This design was run with a modified .lib file in place of the original IHP SG13G2 PDK's. Gate delays, capacitances and power were changed (see the excerpt below), so these are not the results of the original IHP SG13G2. The PDK's .lef, .gds and wire RC files are unchanged.

$ cat config.mk
export PLATFORM = ihp-sg13g2
export DESIGN_NAME = serial_add_ctrl_flat
export DESIGN_NICKNAME = d
export VERILOG_FILES = /design/src/rtl/serial_add_pkg.sv /design/src/rtl/serial_add_ctrl_if.sv /design/src/rtl/full_adder.sv /design/src/rtl/serial_add_ctrl.sv /design/src/flat_wrapper.sv
export SDC_FILE = /design/constraint.sdc
export NUM_CORES = 1
export LEC_CHECK = 0
export BUFFER_PORTS_ARGS = -buffer_cell sg13g2_buf_1
export CAP_MARGIN = 0
export CORE_ASPECT_RATIO = 0.7
export CORE_MARGIN = 18
export CORE_UTILIZATION = 56
export DETAILED_ROUTE_END_ITERATION = 12
export LIB_FILES = /design/modified/sg13g2_stdcell_typ_1p20V_25C.lib
export PLACE_DENSITY = 0.86
export SLEW_MARGIN = 10
export SYNTH_ARGS = -nofsm -noshare
export SYNTH_HDL_FRONTEND = slang
export SYNTH_SLANG_ARGS = --single-unit
$ cat constraint.sdc
create_clock -name clk -period 1.02 [get_ports clk]
set_input_delay 0.051 -clock clk [delete_from_list [all_inputs] [get_ports clk]]
set_output_delay 0.051 -clock clk [all_outputs]
set_load 0.01 [all_outputs]
$ cat src/rtl/serial_add_pkg.sv
// rtl/serial_add_pkg.sv - shared types and constants for the bit-serial adder controller
package serial_add_pkg;

    typedef enum logic [1:0] {
        IDLE = 2'd0,
        RUN  = 2'd1,
        DONE = 2'd2
    } serial_add_state_t;

    localparam int SERIAL_ADD_WIDTH_DEF = 8;

    // Bit counter width; a single-bit operand still needs a one-bit counter.
    function automatic int serial_add_cnt_width(input int width);
        return (width > 1) ? $clog2(width) : 1;
    endfunction

endpackage

$ cat src/rtl/serial_add_ctrl_if.sv
// rtl/serial_add_ctrl_if.sv - operand/result handshake bundle; optional sub via SERIAL_ADD_SUB_EN
interface serial_add_ctrl_if #(
    parameter int WIDTH = serial_add_pkg::SERIAL_ADD_WIDTH_DEF
);
    logic             in_valid;
    logic             in_ready;
    logic [WIDTH-1:0] a;
    logic [WIDTH-1:0] b;
    logic             cin;
`ifdef SERIAL_ADD_SUB_EN
    logic             sub;
`endif
    logic             out_valid;
    logic             out_ready;
    logic [WIDTH-1:0] sum;
    logic             cout;
    logic             busy;

`ifdef SERIAL_ADD_SUB_EN
    modport master (
        output in_valid, a, b, cin, sub, out_ready,
        input  in_ready, out_valid, sum, cout, busy
    );

    modport slave (
        input  in_valid, a, b, cin, sub, out_ready,
        output in_ready, out_valid, sum, cout, busy
    );
`else
    modport master (
        output in_valid, a, b, cin, out_ready,
        input  in_ready, out_valid, sum, cout, busy
    );

    modport slave (
        input  in_valid, a, b, cin, out_ready,
        output in_ready, out_valid, sum, cout, busy
    );
`endif

endinterface

$ cat src/rtl/full_adder.sv
// rtl/full_adder.sv - single-bit combinational full adder cell
module full_adder (
    input  logic i_a,
    input  logic i_b,
    input  logic i_cin,
    output logic o_s,
    output logic o_c
);

    assign o_s = i_a ^ i_b ^ i_cin;
    assign o_c = (i_a & i_b) | (i_a & i_cin) | (i_b & i_cin);

endmodule

$ cat src/rtl/serial_add_ctrl.sv
// rtl/serial_add_ctrl.sv - bit-serial adder sequencing one full_adder LSB-first; SERIAL_ADD_SUB_EN adds A-B
module serial_add_ctrl
    import serial_add_pkg::*;
#(
    parameter int WIDTH = SERIAL_ADD_WIDTH_DEF
) (
    input  logic                clk,
    input  logic                rst,
    serial_add_ctrl_if.slave    bus
);

    localparam int                CNT_W    = serial_add_cnt_width(WIDTH);
    localparam logic [CNT_W-1:0]  CNT_LAST = CNT_W'(WIDTH - 1);

    serial_add_state_t  r_state;
    logic [WIDTH-1:0]   r_a_sr;
    logic [WIDTH-1:0]   r_b_sr;
    logic [WIDTH-1:0]   r_sum_sr;
    logic               r_carry;
    logic [CNT_W-1:0]   r_cnt;
    logic               r_in_ready;
    logic               r_out_valid;
    logic               r_busy;

    logic               w_s;
    logic               w_c;
    logic [WIDTH-1:0]   w_b_load;
    logic               w_c_load;
    logic [WIDTH-1:0]   w_sum_next;

    // Subtraction is A + ~B + 1, so the carry-in is forced and cout reads as "no borrow".
`ifdef SERIAL_ADD_SUB_EN
    assign w_b_load = bus.sub ? ~bus.b : bus.b;
    assign w_c_load = bus.sub ? 1'b1 : bus.cin;
`else
    assign w_b_load = bus.b;
    assign w_c_load = bus.cin;
`endif

    always_comb begin
        w_sum_next            = r_sum_sr >> 1;
        w_sum_next[WIDTH-1]   = w_s;
    end

    full_adder u_full_adder (
        .i_a   (r_a_sr[0]),
        .i_b   (r_b_sr[0]),
        .i_cin (r_carry),
        .o_s   (w_s),
        .o_c   (w_c)
    );

    always_ff @(posedge clk) begin
        if (rst) begin
            r_state     <= IDLE;
            r_a_sr      <= '0;
            r_b_sr      <= '0;
            r_sum_sr    <= '0;
            r_carry     <= 1'b0;
            r_cnt       <= '0;
            r_in_ready  <= 1'b0;
            r_out_valid <= 1'b0;
            r_busy      <= 1'b0;
        end else begin
            case (r_state)
                IDLE: begin
                    r_in_ready <= 1'b1;
                    if (bus.in_valid && r_in_ready) begin
                        r_a_sr     <= bus.a;
                        r_b_sr     <= w_b_load;
                        r_carry    <= w_c_load;
                        r_cnt      <= '0;
                        r_in_ready <= 1'b0;
                        r_busy     <= 1'b1;
                        r_state    <= RUN;
                    end
                end
                RUN: begin
                    r_sum_sr <= w_sum_next;
                    r_carry  <= w_c;
                    r_a_sr   <= r_a_sr >> 1;
                    r_b_sr   <= r_b_sr >> 1;
                    r_cnt    <= r_cnt + 1'b1;
                    if (r_cnt == CNT_LAST) begin
                        r_out_valid <= 1'b1;
                        r_state     <= DONE;
                    end
                end
                DONE: begin
                    // in_ready goes high on the same edge so the IDLE cycle can accept.
                    if (r_out_valid && bus.out_ready) begin
                        r_out_valid <= 1'b0;
                        r_busy      <= 1'b0;
                        r_in_ready  <= 1'b1;
                        r_state     <= IDLE;
                    end
                end
                default: begin
                    r_in_ready  <= 1'b0;
                    r_out_valid <= 1'b0;
                    r_busy      <= 1'b0;
                    r_state     <= IDLE;
                end
            endcase
        end
    end

    assign bus.in_ready  = r_in_ready;
    assign bus.out_valid = r_out_valid;
    assign bus.busy      = r_busy;
    assign bus.sum       = r_sum_sr;
    assign bus.cout      = r_carry;

endmodule
$ cat src/flat_wrapper.sv
// flat-port wrapper written by rule: the top's interface ports become plain ports
module serial_add_ctrl_flat import serial_add_pkg::*;
#(
    parameter int WIDTH = SERIAL_ADD_WIDTH_DEF
)
  (clk, rst, bus_in_valid, bus_a, bus_b, bus_cin, bus_out_ready, bus_in_ready, bus_out_valid, bus_sum, bus_cout, bus_busy);
  serial_add_ctrl_if #(.WIDTH(WIDTH)) bus_i ();
  input  logic clk;
  input  logic rst;
  input wire logic [$bits(bus_i.in_valid)-1:0] bus_in_valid;
  input wire logic [$bits(bus_i.a)-1:0] bus_a;
  input wire logic [$bits(bus_i.b)-1:0] bus_b;
  input wire logic [$bits(bus_i.cin)-1:0] bus_cin;
  input wire logic [$bits(bus_i.out_ready)-1:0] bus_out_ready;
  output wire logic [$bits(bus_i.in_ready)-1:0] bus_in_ready;
  output wire logic [$bits(bus_i.out_valid)-1:0] bus_out_valid;
  output wire logic [$bits(bus_i.sum)-1:0] bus_sum;
  output wire logic [$bits(bus_i.cout)-1:0] bus_cout;
  output wire logic [$bits(bus_i.busy)-1:0] bus_busy;
  assign bus_i.in_valid = bus_in_valid;
  assign bus_i.a = bus_a;
  assign bus_i.b = bus_b;
  assign bus_i.cin = bus_cin;
  assign bus_i.out_ready = bus_out_ready;
  assign bus_in_ready = bus_i.in_ready;
  assign bus_out_valid = bus_i.out_valid;
  assign bus_sum = bus_i.sum;
  assign bus_cout = bus_i.cout;
  assign bus_busy = bus_i.busy;
  serial_add_ctrl #(.WIDTH(WIDTH)) u_core (.clk(clk), .rst(rst), .bus(bus_i));
endmodule
$ cat ihp-sg13g2_excerpts/config.mk
# From ihp-sg13g2/config.mk (excerpt)
# A value set with ?= is a default, which the design's own settings replace.
export DONT_USE_CELLS += \
sg13g2_lgcp_1 \
sg13g2_sighold \
sg13g2_slgcp_1 \
sg13g2_dfrbp_2
export IO_PLACER_V ?= Metal2
export IO_PLACER_H ?= Metal3
export CORE_MARGIN ?= 17.5
export PLACE_DENSITY ?= 0.65
export MIN_ROUTING_LAYER    ?= Metal2
export MAX_ROUTING_LAYER    ?= Metal5
$ cat ihp-sg13g2_excerpts/tech.lef
# From ihp-sg13g2/lef/sg13g2_tech.lef (excerpt)
LAYER Metal1
  TYPE ROUTING ;
  DIRECTION HORIZONTAL ;
  PITCH 0.42 ;
  WIDTH 0.16 ;
END Metal1
LAYER Metal2
  TYPE ROUTING ;
  DIRECTION VERTICAL ;
  PITCH 0.48 ;
  WIDTH 0.20 ;
END Metal2
LAYER Metal3
  TYPE ROUTING ;
  DIRECTION HORIZONTAL ;
  PITCH 0.42 ;
  WIDTH 0.20 ;
END Metal3
LAYER Metal4
  TYPE ROUTING ;
  DIRECTION VERTICAL ;
  PITCH 0.48 ;
  WIDTH 0.20 ;
END Metal4
LAYER Metal5
  TYPE ROUTING ;
  DIRECTION HORIZONTAL ;
  PITCH 0.42 ;
  WIDTH 0.20 ;
END Metal5
# From ihp-sg13g2/lef/sg13g2_stdcell.lef (excerpt)
SITE CoreSite
  CLASS CORE ;
  SIZE 0.48 BY 3.78 ;
END CoreSite
$ cat ihp-sg13g2_excerpts/setRC.tcl
# From ihp-sg13g2/setRC.tcl (excerpt)
# Resistance in kohm and capacitance in pF, per um of wire. Final timing uses extracted values instead.
set_layer_rc -layer Metal2 -resistance 2.53519E-03 -capacitance 1.69121E-04
set_layer_rc -layer Metal3 -resistance 1.54329E-03 -capacitance 1.82832E-04
set_layer_rc -layer Metal4 -resistance 6.31424E-04 -capacitance 1.66454E-04
set_layer_rc -layer Metal5 -resistance 6.84051E-04 -capacitance 8.57431E-05
set_wire_rc -signal -resistance 2.07259E-03 -capacitance 1.73072E-04
set_wire_rc -clock -resistance 2.48603E-03 -capacitance 1.44812E-04
$ cat ihp-sg13g2_excerpts/modified/cells.lib
/* Modified .lib (not the original IHP SG13G2 values) */
/* Excerpt of the modified library that the flow read. It holds, for a selection of cell families,
   the type with the most total area after synthesis of run 1. It also covers part of the worst
   setup path after layout of run 1. Delay tables are given for some arcs of that path, cut to the
   rows and columns near its slews and loads. Of an arc's conditions, only those that set its delay
   on the path are kept. The other tables are samples, cut to their first index points. Other cells,
   attributes and tables are omitted. */
/* /design/modified/sg13g2_stdcell_typ_1p20V_25C.lib (modified) */
library (sg13g2_stdcell_typ_1p20V_25C) {
  delay_model : table_lookup;
  capacitive_load_unit (1,pf);
  leakage_power_unit : "1pW";
  time_unit : "1ns";
  voltage_unit : "1V";
  input_threshold_pct_fall : 50;
  input_threshold_pct_rise : 50;
  nom_voltage : 1.2;
  output_threshold_pct_fall : 50;
  output_threshold_pct_rise : 50;
  slew_lower_threshold_pct_fall : 20;
  slew_lower_threshold_pct_rise : 20;
  slew_upper_threshold_pct_fall : 80;
  slew_upper_threshold_pct_rise : 80;
  power_lut_template (POWER_7x7ds1) {
    variable_1 : input_transition_time;
    variable_2 : total_output_net_capacitance;
  }
  lu_table_template (TIMING_DELAY_7x7ds1) {
    variable_1 : input_net_transition;
    variable_2 : total_output_net_capacitance;
  }
  power_lut_template (passive_POWER_7x1ds1) {
    variable_1 : input_transition_time;
  }
  cell (sg13g2_a21oi_1) {
    area : 9.072;
    cell_leakage_power : 69.831;
    pin (Y) {
      direction : "output";
      function : "!((A1*A2)+B1)";
    }
    pin (A1) {
      direction : "input";
      capacitance : 0.00250155;
    }
    pin (A2) {
      direction : "input";
      capacitance : 0.00253108;
    }
    pin (B1) {
      direction : "input";
      capacitance : 0.00238898;
    }
  }
  cell (sg13g2_a21oi_2) {
    area : 14.5152;
    pin (Y) {
      direction : "output";
      function : "!((A1*A2)+B1)";
      timing () {
        related_pin : "B1";
        timing_sense : negative_unate;
        timing_type : combinational;
        when : "(A1 * !A2)";
        cell_fall (TIMING_DELAY_7x7ds1) {
          index_1 ("0.0966, 0.174, 0.3294");
          index_2 ("0.001, 0.0468, 0.078");
          values ( \
            "0.046171, 0.140386, 0.184413", \
            "0.0582589, 0.180627, 0.232394", \
            "0.0728698, 0.240813, 0.307199" \
          );
        }
      }
    }
    pin (A1) {
      direction : "input";
      capacitance : 0.00482482;
    }
    pin (A2) {
      direction : "input";
      capacitance : 0.00504663;
    }
    pin (B1) {
      direction : "input";
      capacitance : 0.00468129;
    }
  }
  cell (sg13g2_and4_1) {
    area : 14.5152;
    cell_leakage_power : 75.9545;
    pin (X) {
      direction : "output";
      function : "(A*B*C*D)";
      timing () {
        related_pin : "A";
        timing_sense : positive_unate;
        timing_type : combinational;
        cell_rise (TIMING_DELAY_7x7ds1) {
          index_1 ("0.0186, 0.0966, 0.174");
          index_2 ("0.001, 0.0234");
          values ( \
            "0.103543, 0.178951", \
            "0.130913, 0.206946", \
            "0.153267, 0.230134" \
          );
        }
      }
    }
    pin (A) {
      direction : "input";
      capacitance : 0.00215649;
    }
    pin (B) {
      direction : "input";
      capacitance : 0.00227117;
    }
    pin (C) {
      direction : "input";
      capacitance : 0.00226698;
    }
    pin (D) {
      direction : "input";
      capacitance : 0.00227423;
    }
  }
  cell (sg13g2_buf_1) {
    area : 7.2576;
    pin (X) {
      direction : "output";
      function : "A";
      timing () {
        related_pin : "A";
        timing_sense : positive_unate;
        timing_type : combinational;
        cell_rise (TIMING_DELAY_7x7ds1) {
          index_1 ("0.0966, 0.174, 0.3294");
          index_2 ("0.001, 0.0234, 0.039");
          values ( \
            "0.0854635, 0.153705, 0.198661", \
            "0.106902, 0.175902, 0.220773", \
            "0.136895, 0.208785, 0.253572" \
          );
        }
      }
    }
    pin (A) {
      direction : "input";
      capacitance : 0.00219549;
    }
  }
  cell (sg13g2_buf_8) {
    area : 23.5872;
    cell_leakage_power : 436.395;
    pin (X) {
      direction : "output";
      function : "A";
    }
    pin (A) {
      direction : "input";
      capacitance : 0.00830881;
    }
  }
  cell (sg13g2_dfrbpq_1) {
    area : 48.9888;
    cell_leakage_power : 239.943;
    pin (Q) {
      direction : "output";
      function : "IQ";
      timing () {
        related_pin : "CLK";
        timing_sense : non_unate;
        timing_type : rising_edge;
        cell_rise (TIMING_DELAY_7x7ds1) {
          index_1 ("0.0186, 0.0966");
          index_2 ("0.0234, 0.039");
          values ( \
            "0.177245, 0.211898", \
            "0.207762, 0.242507" \
          );
        }
      }
    }
    pin (CLK) {
      direction : "input";
      capacitance : 0.0025758;
      internal_power () {
        rise_power (passive_POWER_7x1ds1) {
          index_1 ("0.0186, 0.0966, 0.174");
          values ( \
            "0.0119305, 0.0115133, 0.0115419" \
          );
        }
      }
    }
    pin (D) {
      direction : "input";
      capacitance : 0.00132025;
    }
    pin (RESET_B) {
      direction : "input";
      capacitance : 0.00473059;
    }
    ff (IQ,IQN) {
      clear : "RESET_B'";
      clocked_on : "CLK";
      next_state : "D";
    }
  }
  cell (sg13g2_inv_1) {
    area : 5.4432;
    cell_leakage_power : 26.4613;
    pin (Y) {
      direction : "output";
      function : "!(A)";
      timing () {
        related_pin : "A";
        timing_sense : negative_unate;
        timing_type : combinational;
        cell_rise (TIMING_DELAY_7x7ds1) {
          index_1 ("0.0186, 0.0966, 0.174");
          index_2 ("0.001, 0.0234");
          values ( \
            "0.0252946, 0.104423", \
            "0.0489951, 0.156676", \
            "0.0608349, 0.198067" \
          );
        }
      }
    }
    pin (A) {
      direction : "input";
      capacitance : 0.00263805;
    }
  }
  cell (sg13g2_mux2_1) {
    area : 18.144;
    cell_leakage_power : 155.194;
    pin (X) {
      direction : "output";
      function : "(!S*A0)+(S*A1)";
      timing () {
        related_pin : "A0";
        timing_sense : positive_unate;
        timing_type : combinational;
        cell_rise (TIMING_DELAY_7x7ds1) {
          index_1 ("0.0186, 0.0966");
          index_2 ("0.001, 0.0234, 0.039");
          values ( \
            "0.0855388, 0.162, 0.210062", \
            "0.12399, 0.200812, 0.248977" \
          );
        }
      }
      internal_power () {
        related_pin : "S";
        rise_power (POWER_7x7ds1) {
          index_1 ("0.0186, 0.0966");
          index_2 ("0.001, 0.0234");
          values ( \
            "0.010166, 0.0105923", \
            "0.0100637, 0.0104683" \
          );
        }
      }
    }
    pin (A0) {
      direction : "input";
      capacitance : 0.0030308;
    }
    pin (A1) {
      direction : "input";
      capacitance : 0.00314422;
    }
    pin (S) {
      direction : "input";
      capacitance : 0.00550484;
    }
  }
  cell (sg13g2_nand2_1) {
    area : 7.2576;
    cell_leakage_power : 30.8733;
    pin (Y) {
      direction : "output";
      function : "!(A*B)";
      timing () {
        related_pin : "A";
        timing_sense : negative_unate;
        timing_type : combinational;
        cell_rise (TIMING_DELAY_7x7ds1) {
          index_1 ("0.0186, 0.0966, 0.174");
          index_2 ("0.001, 0.0234");
          values ( \
            "0.0181744, 0.0694882", \
            "0.0349645, 0.10361", \
            "0.0433434, 0.130646" \
          );
        }
      }
    }
    pin (A) {
      direction : "input";
      capacitance : 0.0031168;
    }
    pin (B) {
      direction : "input";
      capacitance : 0.00321637;
    }
  }
  cell (sg13g2_nor2_1) {
    area : 7.2576;
    cell_leakage_power : 52.2418;
    pin (Y) {
      direction : "output";
      function : "!(A+B)";
      internal_power () {
        related_pin : "B";
        rise_power (POWER_7x7ds1) {
          index_1 ("0.0186, 0.0966");
          index_2 ("0.001, 0.0234, 0.039");
          values ( \
            "0.00152439, 0.00180951, 0.00181122", \
            "0.00146746, 0.00163666, 0.0016609" \
          );
        }
      }
    }
    pin (A) {
      direction : "input";
      capacitance : 0.00264539;
    }
    pin (B) {
      direction : "input";
      capacitance : 0.00253958;
    }
  }
  cell (sg13g2_nor2_2) {
    area : 10.8864;
    pin (Y) {
      direction : "output";
      function : "!(A+B)";
      timing () {
        related_pin : "A";
        timing_sense : negative_unate;
        timing_type : combinational;
        cell_rise (TIMING_DELAY_7x7ds1) {
          index_1 ("0.0186, 0.0966, 0.174");
          index_2 ("0.0234, 0.039");
          values ( \
            "0.14125, 0.201575", \
            "0.182074, 0.243458", \
            "0.213771, 0.278735" \
          );
        }
      }
    }
    pin (A) {
      direction : "input";
      capacitance : 0.00504889;
    }
    pin (B) {
      direction : "input";
      capacitance : 0.00487576;
    }
  }
  cell (sg13g2_o21ai_1) {
    area : 9.072;
    cell_leakage_power : 73.4512;
    pin (Y) {
      direction : "output";
      function : "!((A1+A2)*B1)";
      timing () {
        related_pin : "A1";
        timing_sense : negative_unate;
        timing_type : combinational;
        cell_rise (TIMING_DELAY_7x7ds1) {
          index_1 ("0.0186, 0.0966, 0.174");
          index_2 ("0.001, 0.0234, 0.039");
          values ( \
            "0.0601573, 0.201264, 0.297886", \
            "0.0858135, 0.230429, 0.327305", \
            "0.102496, 0.255389, 0.352619" \
          );
        }
      }
    }
    pin (A1) {
      direction : "input";
      capacitance : 0.00296696;
    }
    pin (A2) {
      direction : "input";
      capacitance : 0.00293973;
    }
    pin (B1) {
      direction : "input";
      capacitance : 0.00282447;
    }
  }
  cell (sg13g2_or2_1) {
    area : 9.072;
    cell_leakage_power : 68.937;
    pin (X) {
      direction : "output";
      function : "(A+B)";
      timing () {
        related_pin : "A";
        timing_sense : positive_unate;
        timing_type : combinational;
        cell_rise (TIMING_DELAY_7x7ds1) {
          index_1 ("0.0186, 0.0966, 0.174");
          index_2 ("0.001, 0.0234");
          values ( \
            "0.0535484, 0.116224", \
            "0.0888539, 0.152027", \
            "0.111622, 0.175621" \
          );
        }
      }
    }
    pin (A) {
      direction : "input";
      capacitance : 0.00204906;
    }
    pin (B) {
      direction : "input";
      capacitance : 0.00190661;
    }
  }
  cell (sg13g2_tiehi) {
    area : 7.2576;
    cell_leakage_power : 21.4845;
    pin (L_HI) {
      direction : "output";
      function : "1";
    }
  }
  cell (sg13g2_xnor2_1) {
    area : 14.5152;
    cell_leakage_power : 116.86;
    pin (Y) {
      direction : "output";
      function : "!(A^B)";
      timing () {
        related_pin : "A";
        timing_sense : non_unate;
        timing_type : combinational;
        cell_rise (TIMING_DELAY_7x7ds1) {
          index_1 ("0.0186, 0.0966");
          index_2 ("0.001, 0.0234, 0.039");
          values ( \
            "0.0630995, 0.216241, 0.320563", \
            "0.0950478, 0.253556, 0.3583" \
          );
        }
      }
    }
    pin (A) {
      direction : "input";
      capacitance : 0.00612775;
    }
    pin (B) {
      direction : "input";
      capacitance : 0.00554626;
    }
  }
}
The following results are with the modified .lib, not the original.
* The excerpt's cells in the synthesized netlist of run 1
** Instances and area
- dfrbpq_1 :: count 33, total area 1616.6 um^2
- mux2_1 :: count 14, total area 254.0 um^2
- nor2_1 :: count 23, total area 166.9 um^2
- nand2_1 :: count 22, total area 159.7 um^2
- o21ai_1 :: count 16, total area 145.2 um^2
- buf_8 :: count 6, total area 141.5 um^2
- a21oi_1 :: count 15, total area 136.1 um^2
- nor2_2 :: count 12, total area 130.6 um^2
- xnor2_1 :: count 2, total area 29.0 um^2
- or2_1 :: count 3, total area 27.2 um^2
- a21oi_2 :: count 1, total area 14.5 um^2
- and4_1 :: count 1, total area 14.5 um^2
- buf_1 :: count 1, total area 7.3 um^2
- tiehi :: count 1, total area 7.3 um^2
- inv_1 :: count 1, total area 5.4 um^2
- types not in the excerpt (15) :: count 22, total area 290.2 um^2
- total :: count 173, total area 3146.1 um^2

* Slew, load and delay along the final worst setup path of run 1
With extracted wires. A load is pins plus wire; the timer also models wire resistance, so a delay can differ from the table's value at that load.
** Launch
- Path type :: register -> register
- Launch clock arrival :: 0.2237 ns
** Arc by arc
- dfrbpq_1 :: arc CLK->Q, edge in and out rise->rise, input wire delay 0.0000 ns, slew at the input 0.0392 ns, output load 0.0342 pF, cell delay 0.2091 ns, arrival at the output 0.4328 ns
- a21oi_2 :: arc B1->Y, edge in and out rise->fall, input wire delay 0.0006 ns, slew at the input 0.1154 ns, output load 0.0102 pF, cell delay 0.0693 ns, arrival at the output 0.5027 ns
- nor2_2 :: arc A->Y, edge in and out fall->rise, input wire delay 0.0001 ns, slew at the input 0.0648 ns, output load 0.0238 pF, cell delay 0.1668 ns, arrival at the output 0.6696 ns
- buf_1 :: arc A->X, edge in and out rise->rise, input wire delay 0.0003 ns, slew at the input 0.1526 ns, output load 0.0100 pF, cell delay 0.1284 ns, arrival at the output 0.7983 ns
- nor2_2 :: arc B->Y, edge in and out rise->fall, input wire delay 0.0001 ns, slew at the input 0.0540 ns, output load 0.0055 pF, cell delay 0.0476 ns, arrival at the output 0.8460 ns
- nor4_2 :: arc B->Y, edge in and out fall->rise, input wire delay 0.0000 ns, slew at the input 0.0401 ns, output load 0.0030 pF, cell delay 0.1670 ns, arrival at the output 1.0130 ns
** End of the path
- Arrival :: 1.0130 ns
- Data required time :: 1.1290 ns
- Setup slack :: 0.1159 ns

The following results are with the modified .lib, not the original.
==> impl_results.md, run 1 <==
- Clock tree buffer depth: 2
- Post-route DRC: 0
- Sequential cell area: 0.00162 sq mm
- Average wire per standard cell: 20.1 um
- CTS buffer count: 9
- Startpoint Class: flip-flop
- Crit path required time: 1.13 ns
- All-Layer GR Usage: 6.40%
- CTS sink cnt: 33
- Period Utilization, post-route: 88.6%
- Largest net degree at the start of global routing: 9
- Final antenna-violating net count: 0
- Net load switching power: 0.503 mW
- Chip Height: 98.7 um
- Fin Hold WS: 0.0273 ns
- Setup TNS Final: 0 ns
- FF-to-FF End: u_core.bus.cout$_SDFFE_PP0P_
- PostCTS Resize Cnt: 0
- Fin crit period: 0.904 ns
- DIE AREA: 0.0124 sq mm
- DRT Metal2 WL: 2930 um
- Slew @ Worst Pin: 0.199 ns
- Synthesized area: 0.00315 sq mm
- Worst-Skew Late Latency: 0.23 ns
- GRT Residual Overflow: 0
- Post-synth cell types: 30
- Clock root buffer: buf_4
- Most frequent cell after synthesis: dfrbpq_1
- CP Launch Point: u_core.r_state[0]$_SDFFE_PP0P_
- Leakage: 51.8 nW
- Die Wd: 126 um
- Initial antenna violation count: 0
- First-pass GRT wire length: 8350 um
- Tap Cells: 0
- Vias: 1321
- I/O pin cnt: 33
- # port buffers: 32
- Synth top cells by count: dfrbpq_1 (33), nor2_1 (23), nand2_1 (22)
- Final #Nets: 276
- Top Layer Used: Metal4
- Crit-path max FO: 6
- Worst Reg2Reg Path Length in Cells: 5
- Ant. Diodes: 0
- Mean Syn Cell Area: 18.2 sq um
- Status: finished, final reports clean
- Initial core utilization: 58.3%
- Clk pin slew, worst setup/hold paths: 0.04 ns
- Reg power frac: 69.7%
- Share of the synthesized area in the top cell type: 51.4%
- Yosys reg bits: 33
- Detailed Routing Iterations Pass 1: 4
- Final WL: 5210 um
- Share of post-route cells with drive strength above 1: 12.3%
- Max_slew headroom: 92.0%
- Endpoints failing setup: 0
- RSZ-0062 raised after global routing: no
- Vias in the first global route: 1360
- Yosys warnings: 1
- Multi-input gate area: 0.00129 sq mm
- Clock power frac: 20.8%
- Cells after Synth: 173
- Routability congestion estimate: 0.482
- DR vias/cell: 5.08
- CTS tree: built
- Final HPWL DP: 3910 um
- Crit end category: flip-flop
- Max rail drop VDD: 9.36 mV
- Iter 0 DRT Violations: 111
- Comb power frac: 9.6%
- Int Pwr: 2.44 mW
- Setup crit end: u_core.bus.cout$_SDFFE_PP0P_
- Metal3 Wirelength: 2220 um
- Crit Path Category: reg2reg
- Biggest area contributors in the synthesized netlist: dfrbpq_1 (51%), mux2_1 (8.1%), nor2_1 (5.3%), nand2_1 (5.1%), o21ai_1 (4.6%)
- Pwr per Cell Area: 795 mW/mm^2
- Clk_skew: 0.00337 ns
- Final slew viol count: 0
- Min-delay worst type: in2reg
- Cell taking the most area after synthesis: dfrbpq_1
- Most common flop cell mapped by yosys: dfrbpq_1
- Sw Share: 17.1%
- Max-fanout violation count: 0
- Final Hold Viols: 0
- Num rows: 16
- RR Startpoint: u_core.r_state[0]$_SDFFE_PP0P_
- Filler instances: 282
- Total of max-cap violations: 0
- Register area share after synthesis: 51.4%
- H-tree levels: 3
- WL Metal4: 69 um
- Core ar.: 0.00540 sq mm
- Layout area overhead: 17.5%
- Crit path DAT: 1.01 ns
- Worst reg-to-reg setup slack: 0.12 ns
- Max Clk Rate: 1110 MHz
sequential cells by signal, summed over array words and instances, names as in the netlist:
name,count
u_core.bus.out_valid,1
u_core.bus.sum,8
u_core.r_b_sr,8
u_core.r_state,2
u_core.r_cnt,3
u_core.bus.busy,1
u_core.bus.in_ready,1
u_core.bus.cout,1
u_core.r_a_sr,8
per-stage QoR:
step                      instances  util [%]  setup slack (ns)  cell area (sq um)  total power, mW
after detailed placement        242      65.1             0.128               3510             2.34
final                           260      68.4             0.116               3700             2.94
after global placement          242      65.1             0.161               3510             2.33
after floorplan                 205         -             0.195               3380             2.30
after global routing            260      68.4            0.0242               3700             3.06
after CTS                       258      68.2            0.0994               3680             2.96
power by group through the flow:
stage / Combinational, mW / Sequential [mW] / Clock [mW]
2_1_floorplan: 0.242 / 2.06 / 0
3_3_place_gp: 0.268 / 2.07 / 0
3_5_place_dp: 0.273 / 2.07 / 0
4_1_cts: 0.276 / 2.05 / 0.633
5_1_grt: 0.315 / 2.05 / 0.691
6_report: 0.282 / 2.05 / 0.610
per-layer routing:
| metal | global-route usage [%] | vias to the layer above |
|---|---|---|
| Metal2 | 17.2 | 564 |
| Metal5 | 0 | - |
| Metal1 | - | 743 |
| Metal4 | 0 | 0 |
| Metal3 | 9.54 | 14 |
repair_timing:
| action | CTS | global route |
|---|---|---|
| setup buffers | 0 | 2 |
| hold buffers | 0 | 0 |
| setup endpoints to repair | 0 | 1 |
cells in the final DEF, fill, tap and decap left out:
master / Yosys / routed
nor4_1: 1 / 1
buf_4: 0 / 9
a21o_1: 1 / 1
dfrbpq_1: 33 / 33
nor2b_1: 1 / 1
buf_2: 4 / 5
xor2_1: 1 / 1
nor2b_2: 1 / 1
nand4_1: 1 / 1
a22oi_1: 3 / 3
or2_1: 3 / 3
and2_1: 1 / 1
nand2b_1: 1 / 1
o21ai_1: 16 / 16
nor2_2: 12 / 12
nor3_2: 2 / 2
nor2_1: 23 / 23
a21oi_1: 15 / 15
nand2b_2: 1 / 1
inv_1: 1 / 8
tiehi: 1 / 33
buf_1: 1 / 46
nor3_1: 2 / 2
nor4_2: 1 / 1
xnor2_1: 2 / 2
and4_1: 1 / 1
mux2_1: 14 / 14
a21oi_2: 1 / 1
nand2_1: 22 / 22
worst min path at each step:
| stage | slack [ns] | endpoint | cells after the start | from |
|---|---|---|---|---|
| floorplan | 0.18 | u_core.r_a_sr[7]$_SDFFE_PP0P_ | 2 | bus_a[7] |
| global placement | 0.24 | u_core.bus.sum[0]$_SDFFE_PP0P_ | 2 | u_core.bus.sum[0]$_SDFFE_PP0P_ |
| detailed placement | 0.25 | u_core.bus.sum[1]$_SDFFE_PP0P_ | 2 | u_core.bus.sum[2]$_SDFFE_PP0P_ |
| CTS | 0.02 | u_core.r_b_sr[7]$_SDFFE_PP0P_ | 3 | bus_b[7] |
| global route | 0.007 | u_core.r_b_sr[7]$_SDFFE_PP0P_ | 3 | bus_b[7] |
| finish | 0.03 | u_core.r_b_sr[7]$_SDFFE_PP0P_ | 3 | bus_b[7] |
kinds of logic (layout without fill, tap and decap cells):
logic type,after synthesis,count (layout),share of synthesized area [%]
flip-flops,33,33,51.4
AND/OR/NAND/NOR,73,73,20.6
AO/OA/AOI/OAI,36,36,10.8
XOR/XNOR,3,3,1.38
multiplexers,14,14,8.07
buffers and inverters,13,68,7.50
other,1,33,0.231
critical path, stage by stage (launching register included):
cell	delay (ns)
dfrbpq_1	0.21
a21oi_2	0.07
nor2_2	0.17
buf_1	0.13
nor2_2	0.05
nor4_2	0.17
cell type report:
type / count / area share [%]
Tie cell: 33 / 6.48
Inverter: 1 / 0.147
Sequential cell: 33 / 43.7
Clock buffer: 9 / 3.53
Multi-Input combinational cell: 126 / 34.8
Timing Repair Buffer: 51 / 10.3
Clock inverter: 7 / 1.03
Note: power is estimated with default switching activity, not from simulation.
==> inputs of run 2 (changes only) <==
CORE_ASPECT_RATIO = unset   (was 0.7)
CORE_UTILIZATION = 60   (was 56)
PLACE_DENSITY = 0.92   (was 0.86)
REMOVE_ABC_BUFFERS = 1   (was unset)
clock period = 1.1 ns   (was 1.02 ns; I/O delays follow)
The following results are with the modified .lib, not the original.
==> run 2 against run 1 <==
Against the previous run:
- final area down 0.54%
- critical path depth did not move
- hold slack gained 0.0052 ns
- largest power group unchanged
- utilization grew 6.6 points
- sequential share of layout area rose by 0.24 points
==> impl_results.md, run 2 (synthesis results as in run 1) <==
- Endpoints failing setup: 0 (unchanged)
- Period Utilization, post-route: 83.8% (was 88.6%)
- Post-CTS setup buffer count: 0 (unchanged)
- Largest net degree at the start of global routing: 9 (unchanged)
- Slowest cell delay on critical path: 0.22 ns (was 0.21 ns)
- CTS sink cnt: 33 (unchanged)
- Final HPWL DP: 4070 um (was 3910 um)
- Num rows: 18 (was 16)
- Startpoint Class: flip-flop (unchanged)
- Crit-path slowest cell: mux2_1 (was dfrbpq_1)
- Leakage: 42.6 nW (was 51.8 nW)
- All-Layer GR Usage: 6.35% (was 6.40%)
- Core ar.: 0.00490 sq mm (was 0.00540 sq mm)
- WL Metal4: 139 um (was 69 um)
- WHS Path Cells: 3 (unchanged)
- Max-fanout violation count: 0 (unchanged)
- Cells along the critical path: nand2b_2 > buf_2 > mux2_1 > nor2_2 > nor2_1 (was a21oi_2 > nor2_2 > buf_1 > nor2_2 > nor4_2)
- Die Wd: 108 um (was 126 um)
- Final WL: 5170 um (was 5210 um)
- Layout area overhead: 16.8% (was 17.5%)
- Clk pin slew, worst setup/hold paths: 0.04 ns (about the same)
- Ant. Diodes: 0 (unchanged)
- Most frequent cells in the layout: buf_1 (47), dfrbpq_1 (33), tiehi (33) (was buf_1 (46), dfrbpq_1 (33), tiehi (33))
- Clk_skew: 0.00559 ns (was 0.00337 ns)
- Max_slew headroom: 91.5% (was 92.0%)
- PostCTS Resize Cnt: 0 (unchanged)
- Final Hold Viols: 0 (unchanged)
- Crit path DAT: 1.05 ns (was 1.01 ns)
- Final #Nets: 274 (was 276)
- First-pass GRT wire length: 8220 um (was 8350 um)
- Vias: 1348 (was 1321)
- Hold buffer count at cts: 0 (unchanged)
- Vias in the first global route: 1414 (was 1360)
- Status: finished, final reports clean (unchanged)
- DRT Metal2 WL: 2940 um (was 2930 um)
- Setup TNS Final: 0 ns (unchanged)
- Tap Cells: 0 (unchanged)
- Max rail drop VDD: 6.70 mV (was 9.36 mV)
- Post-route DRC: 0 (unchanged)
- Post-Layout Cell Count: 258 (was 260)
- Worst Reg2Reg Path Length in Cells: 5 (unchanged)
- RSZ-0062 raised after global routing: no (unchanged)
- Min-delay worst type: in2reg (unchanged)
- Chip Height: 108 um (was 98.7 um)
- DIE AREA: 0.0118 sq mm (was 0.0124 sq mm)
- H-tree levels: 3 (unchanged)
- Iter 0 DRT Violations: 77 (was 111)
- Share of post-route cells with drive strength above 1: 11.2% (was 12.3%)
- Crit path required time: 1.23 ns (was 1.13 ns)
- CTS buffer count: 9 (unchanged)
- Metal3 Wirelength: 2080 um (was 2220 um)
- Crit end category: flip-flop (unchanged)
- DR vias/cell: 5.22 (was 5.08)
- CTS tree: built (unchanged)
- Routability congestion estimate: 0.481 (was 0.482)
- Crit-path max FO: 8 (was 6)
- Fin crit period: 0.922 ns (was 0.904 ns)
- Slew @ Worst Pin: 0.212 ns (was 0.199 ns)
- Final worst slack: 0.178 ns (was 0.116 ns)
- I/O pin cnt: 33 (unchanged)
- Crit Path Category: reg2reg (unchanged)
- Total of max-cap violations: 0 (unchanged)
- Clock tree buffer depth: 2 (unchanged)
- Final antenna-violating net count: 0 (unchanged)
- Max Clk Rate: 1080 MHz (was 1110 MHz)
- Place WS: 0.169 ns (was 0.128 ns)
- Initial core utilization: 64.2% (was 58.3%)
- GRT Residual Overflow: 0 (unchanged)
- Number of instances in the placed design: 242 (unchanged)
- Initial antenna violation count: 0 (unchanged)
- Commonest non-fill, non-tap cell in the layout: buf_1 (unchanged)
- Average wire per standard cell: 20.0 um (was 20.1 um)
- # port buffers: 32 (unchanged)
- Detailed Routing Iterations Pass 1: 4 (unchanged)
- Pwr per Cell Area: 739 mW/mm^2 (was 795 mW/mm^2)
- Final slew viol count: 0 (unchanged)
- Worst-Skew Late Latency: 0.22 ns (was 0.23 ns)
- Clock root buffer: buf_4 (unchanged)
## run 2: cell types whose count changed in the layout (fill, tap and decap cells not counted), sizes merged
cell,change
buf,-2
## run 2: per-stage QoR
stage               area [sq um]  hold slack, ns  utilization (%)  power, mW
CTS                         3680          0.0281             75.0       2.72
global placement            3510           0.238             71.6       2.16
floorplan                   3150           0.104                -       2.08
global route                3680          0.0332             75.0       2.81
detailed placement          3510           0.247             71.6       2.17
finish                      3680          0.0324             75.0       2.72
## run 2: layer usage
layer	vias to the layer above	part of all wire (%)	track usage (%)
Metal2	589	57	16.7
Metal1	739	-	-
Metal4	2	2.7	0.242
Metal5	-	0.039	0
Metal3	18	40	9.40
## run 2: critical path: cells and delay by family, from the launching register on
family,cells,cell delay [ns]
buffers and inverters,1,0.16
AND/OR/NAND/NOR,3,0.25
flip-flops,1,0.19
multiplexers,1,0.22
## run 2: worst paths after layout
path	startpoint	end	slack [ns]
worst max-delay path	u_core.r_state[1]$_SDFFE_PP0P_	u_core.r_a_sr[5]$_SDFFE_PP0P_	0.18
worst min-delay path	bus_a[7]	u_core.r_a_sr[7]$_SDFFE_PP0P_	0.03
worst max register to register	u_core.r_state[1]$_SDFFE_PP0P_	u_core.r_a_sr[5]$_SDFFE_PP0P_	0.18
worst min register to register	u_core.bus.sum[4]$_SDFFE_PP0P_	u_core.bus.sum[3]$_SDFFE_PP0P_	0.26
## run 2: report_power, final
part	internal (mW)	switching [mW]
Sequential	1.86	0.0377
Combinational	0.115	0.143
Clock	0.280	0.283
Total	2.25	0.463
## run 2: final cells by class
type                            count  area [sq um]
Sequential cell                    33          1620
Fill cell                         217          1220
Inverter                            1          5.44
Multi-Input combinational cell    126          1290
Clock buffer                        9           131
Clock inverter                      7          38.1
Timing Repair Buffer               49           359
Tie cell                           33           240
==> inputs of run 3 (changes only) <==
ABC_AREA = 1   (was unset)
CORE_ASPECT_RATIO = 0.7   (was unset)
CORE_UTILIZATION = 56   (was 60)
PLACE_DENSITY = 0.86   (was 0.92)
clock period = 0.9 ns   (was 1.1 ns; I/O delays follow)
The following results are with the modified .lib, not the original.
==> run 3 against run 2 <==
Against the previous run:
- non-clock buffer count grew 4
- first-iteration DRC count grew 43%
- largest cell class unchanged
- count of clock-buffer cells in the layout is the same
- synthesized cell count grew 38%
- highest routed layer is now Metal4
- sequential share of layout area shrank 3.8 points
- clock skew shrank 0.0027 ns
- fmax grew 13%
- utilization shrank 2.3 points
- via count grew 15%
- critical path type unchanged
- register-to-register slack lost 0.09 ns
- critical path depth grew 1
- flip-flop and latch count is the same
==> impl_results.md, run 3 <==
- Max-fanout violation count: 0 (unchanged)
- Yosys warnings: 1 (unchanged)
- Final HPWL DP: 4150 um (was 4070 um)
- I/O pin cnt: 33 (unchanged)
- Metal3 Wirelength: 2410 um (was 2080 um)
- Vias in the first global route: 1578 (was 1414)
- Comb power frac: 33.4% (was 9.5%)
- Most frequent cell after synthesis: nand2_1 (was dfrbpq_1)
- All-Layer GR Usage: 6.34% (was 6.35%)
- Most common flop cell mapped by yosys: dfrbpq_1 (unchanged)
- Pwr per Cell Area: 1380 mW/mm^2 (was 739 mW/mm^2)
- Clk pin slew, worst setup/hold paths: 0.04 ns (about the same)
- # port buffers: 32 (unchanged)
- Worst Reg2Reg Path Length in Cells: 6 (was 5)
- Largest net degree at the start of global routing: 9 (unchanged)
- Crit path required time: 1.02 ns (was 1.23 ns)
- Cell taking the most area after synthesis: dfrbpq_1 (unchanged)
- Final instance area: 0.00403 sq mm (was 0.00368 sq mm)
- Cells along the critical path: nor2_2 > nand2_2 > nand2_2 > buf_8 > nand2_1 > a21oi_1 (was nand2b_2 > buf_2 > mux2_1 > nor2_2 > nor2_1)
- Final #Nets: 346 (was 274)
- Yosys reg bits: 33 (unchanged)
- Max Clk Rate: 1230 MHz (was 1080 MHz)
- RR Startpoint: u_core.r_state[1]$_SDFFE_PP0P_ (unchanged)
- Min-delay worst type: in2reg (unchanged)
- Clock tree buffer depth: 2 (unchanged)
- First-pass GRT wire length: 8760 um (was 8220 um)
- Leakage: 46.6 nW (was 42.6 nW)
- Routability congestion estimate: 0.468 (was 0.481)
- Hold_sp: rst (was bus_a[7])
- Cells after Synth: 239 (was 173)
- Crit path DAT: 0.93 ns (was 1.05 ns)
- Post-synth cell types: 18 (was 30)
- Initial antenna violation count: 0 (unchanged)
- Clk_skew: 0.00289 ns (was 0.00559 ns)
- Biggest area contributors in the synthesized netlist: dfrbpq_1 (48%), nand2_1 (16%), inv_1 (7.0%), o21ai_1 (6.3%), a21oi_2 (5.2%) (was dfrbpq_1 (51%), mux2_1 (8.1%), nor2_1 (5.3%), nand2_1 (5.1%), o21ai_1 (4.6%))
- Num rows: 16 (was 18)
- Period Utilization, post-route: 90.3% (was 83.8%)
- CTS tree: built (unchanged)
- CP Launch Point: u_core.r_state[1]$_SDFFE_PP0P_ (unchanged)
- Crit path top cell by count: nand2_2
- Endpoints failing setup: 0 (unchanged)
- Max_slew headroom: 91.6% (was 91.5%)
- Die Wd: 128 um (was 108 um)
- RSZ-0062 raised after global routing: no (unchanged)
- Crit-path slowest cell: dfrbpq_2 (was mux2_1)
- FF-to-FF End: u_core.r_b_sr[4]$_SDFFE_PP0P_ (was u_core.r_a_sr[5]$_SDFFE_PP0P_)
- Register area share after synthesis: 48.5% (was 51.4%)
- WHS Path Cells: 2 (was 3)
- Buf/Inv on CP: 1 (unchanged)
- Slowest cell delay on critical path: 0.18 ns (was 0.22 ns)
- Detailed Routing Iterations Pass 1: 4 (unchanged)
- Total Power: 5.56 mW (was 2.72 mW)
- Initial core utilization: 60.1% (was 64.2%)
- Startpoint Class: flip-flop (unchanged)
- Most frequent cells in the layout: nand2_1 (73), inv_1 (50), buf_1 (47) (was buf_1 (47), dfrbpq_1 (33), tiehi (33))
- Worst Hold End: u_core.r_a_sr[3]$_SDFFE_PP0P_ (was u_core.r_a_sr[7]$_SDFFE_PP0P_)
- Share of the synthesized area in the top cell type: 48.5% (was 51.4%)
- Multi-input gate area: 0.00131 sq mm (was 0.00129 sq mm)
- Core ar.: 0.00554 sq mm (was 0.00490 sq mm)
- Net load switching power: 1.69 mW (was 0.463 mW)
- Iter 0 DRT Violations: 110 (was 77)
- Final WL: 5400 um (was 5170 um)
- Total of max-cap violations: 0 (unchanged)
- Mean Syn Cell Area: 14.0 sq um (was 18.2 sq um)
- DR vias/cell: 4.70 (was 5.22)
- Vias: 1551 (was 1348)
- Clock power frac: 12.6% (was 20.7%)
- Cell Area, Placed: 0.00384 sq mm (was 0.00351 sq mm)
- Post-route DRC: 0 (unchanged)
- Fin crit period: 0.813 ns (was 0.922 ns)
- CTS buffer count: 9 (unchanged)
- Synth top cells by count: nand2_1 (73), inv_1 (43), dfrbpq_1 (33) (was dfrbpq_1 (33), nor2_1 (23), nand2_1 (22))
- CTS sink cnt: 33 (unchanged)
- Max rail drop VDD: 13.2 mV (was 6.70 mV)
- Int Pwr: 3.88 mW (was 2.25 mW)
- WL Metal4: 125 um (was 139 um)
- Status: finished, final reports clean (unchanged)
- Crit-path max FO: 6 (was 8)
- Top delay family on crit path: simple AND/OR/NAND/NOR gates (unchanged)
- Commonest non-fill, non-tap cell in the layout: nand2_1 (was buf_1)
- Average wire per standard cell: 16.4 um (was 20.0 um)
- H-tree levels: 3 (unchanged)
- Worst-Skew Late Latency: 0.23 ns (was 0.22 ns)
- Layout area overhead: 20.9% (was 16.8%)
- Sequential cell area: 0.00162 sq mm (about the same)
- Reg power frac: 54.0% (was 69.8%)
- Tap Cells: 0 (unchanged)
- Ant. Diodes: 0 (unchanged)
- DIE AREA: 0.0129 sq mm (was 0.0118 sq mm)
- Final Hold Viols: 0 (unchanged)
- Share of post-route cells with drive strength above 1: 14.2% (was 11.2%)
- Synthesized area: 0.00333 sq mm (was 0.00315 sq mm)
- Worst reg-to-reg setup slack: 0.09 ns (was 0.18 ns)
- Final antenna-violating net count: 0 (unchanged)
- DRT Metal2 WL: 2870 um (was 2940 um)
- Crit Path Category: reg2reg (unchanged)
- GRT Residual Overflow: 0 (unchanged)
- Chip Height: 101 um (was 108 um)
- Slew @ Worst Pin: 0.212 ns (about the same)
- Crit end category: flip-flop (unchanged)
- Final slew viol count: 0 (unchanged)
- Sw Share: 30.3% (was 17.0%)
- Filler instances: 288 (was 217)
- Clock root buffer: buf_4 (unchanged)
run 3: metrics by stage:
step | utilization [%] | setup TNS, ns | hold WS (ns) | setup slack [ns] | cells
global route | 72.7 | 0 | 0.0116 | 0.0223 | 330
detailed placement | 69.2 | 0 | 0.245 | 0.0668 | 312
global placement | 69.2 | 0 | 0.245 | 0.0992 | 312
finish | 72.7 | 0 | 0.0218 | 0.0871 | 330
floorplan | - | -0.500 | 0.0908 | -0.132 | 261
CTS | 72.3 | 0 | 0.0102 | 0.0488 | 328
run 3: how the worst max path moves through the flow:
| stage | endpoint | slack (ns) | cells after the start |
|---|---|---|---|
| floorplan | u_core.r_cnt[2]$_SDFFE_PP0P_ | -0.13 | 7 |
| global placement | u_core.r_b_sr[1]$_SDFFE_PP0P_ | 0.1 | 6 |
| detailed placement | u_core.r_b_sr[6]$_SDFFE_PP0P_ | 0.07 | 7 |
| CTS | u_core.r_b_sr[6]$_SDFFE_PP0P_ | 0.05 | 7 |
| global route | u_core.r_b_sr[4]$_SDFFE_PP0P_ | 0.02 | 6 |
| finish | u_core.r_b_sr[4]$_SDFFE_PP0P_ | 0.09 | 6 |
run 3: per-layer routing:
metal,share of wire (%),global-route usage (%)
Metal2,53,16.2
Metal3,45,9.98
Metal4,2.3,0
Metal5,0,0
run 3: logic make-up after synthesis:
kind of cell	Yosys count	synth area share (%)
xor gates and xnor gates	1	0.435
other	1	0.218
and+or+nand+nor	106	25.7
AOI/OAI and AO/OA	41	13.1
buffers and inverters	57	12.1
DFF	33	48.5
run 3: layout make-up:
| cell class | count | area share [%] |
|---|---|---|
| Sequential cell | 33 | 40.1 |
| Multi-Input combinational cell | 148 | 32.4 |
| Timing Repair Buffer | 53 | 10.7 |
| Inverter | 47 | 6.62 |
| Tie cell | 33 | 5.94 |
| Clock buffer | 9 | 3.24 |
| Clock inverter | 7 | 0.945 |
run 3: repair_timing:
action / in CTS / in global routing
setup endpoints to repair: 0 / 14
hold buffers: 0 / 0
resized for setup: 0 / 3
setup buffers: 0 / 2
run 3: power by group through the flow:
stage                     combinational, mW  sequential [mW]  clock [mW]
after floorplan                        1.14             3.04           0
after global placement                 1.80             3.02           0
after detailed placement               1.83             3.03           0
after CTS                              1.84             3.01       0.729
after global routing                   2.13             3.04       0.790
final                                  1.86             3.01       0.700
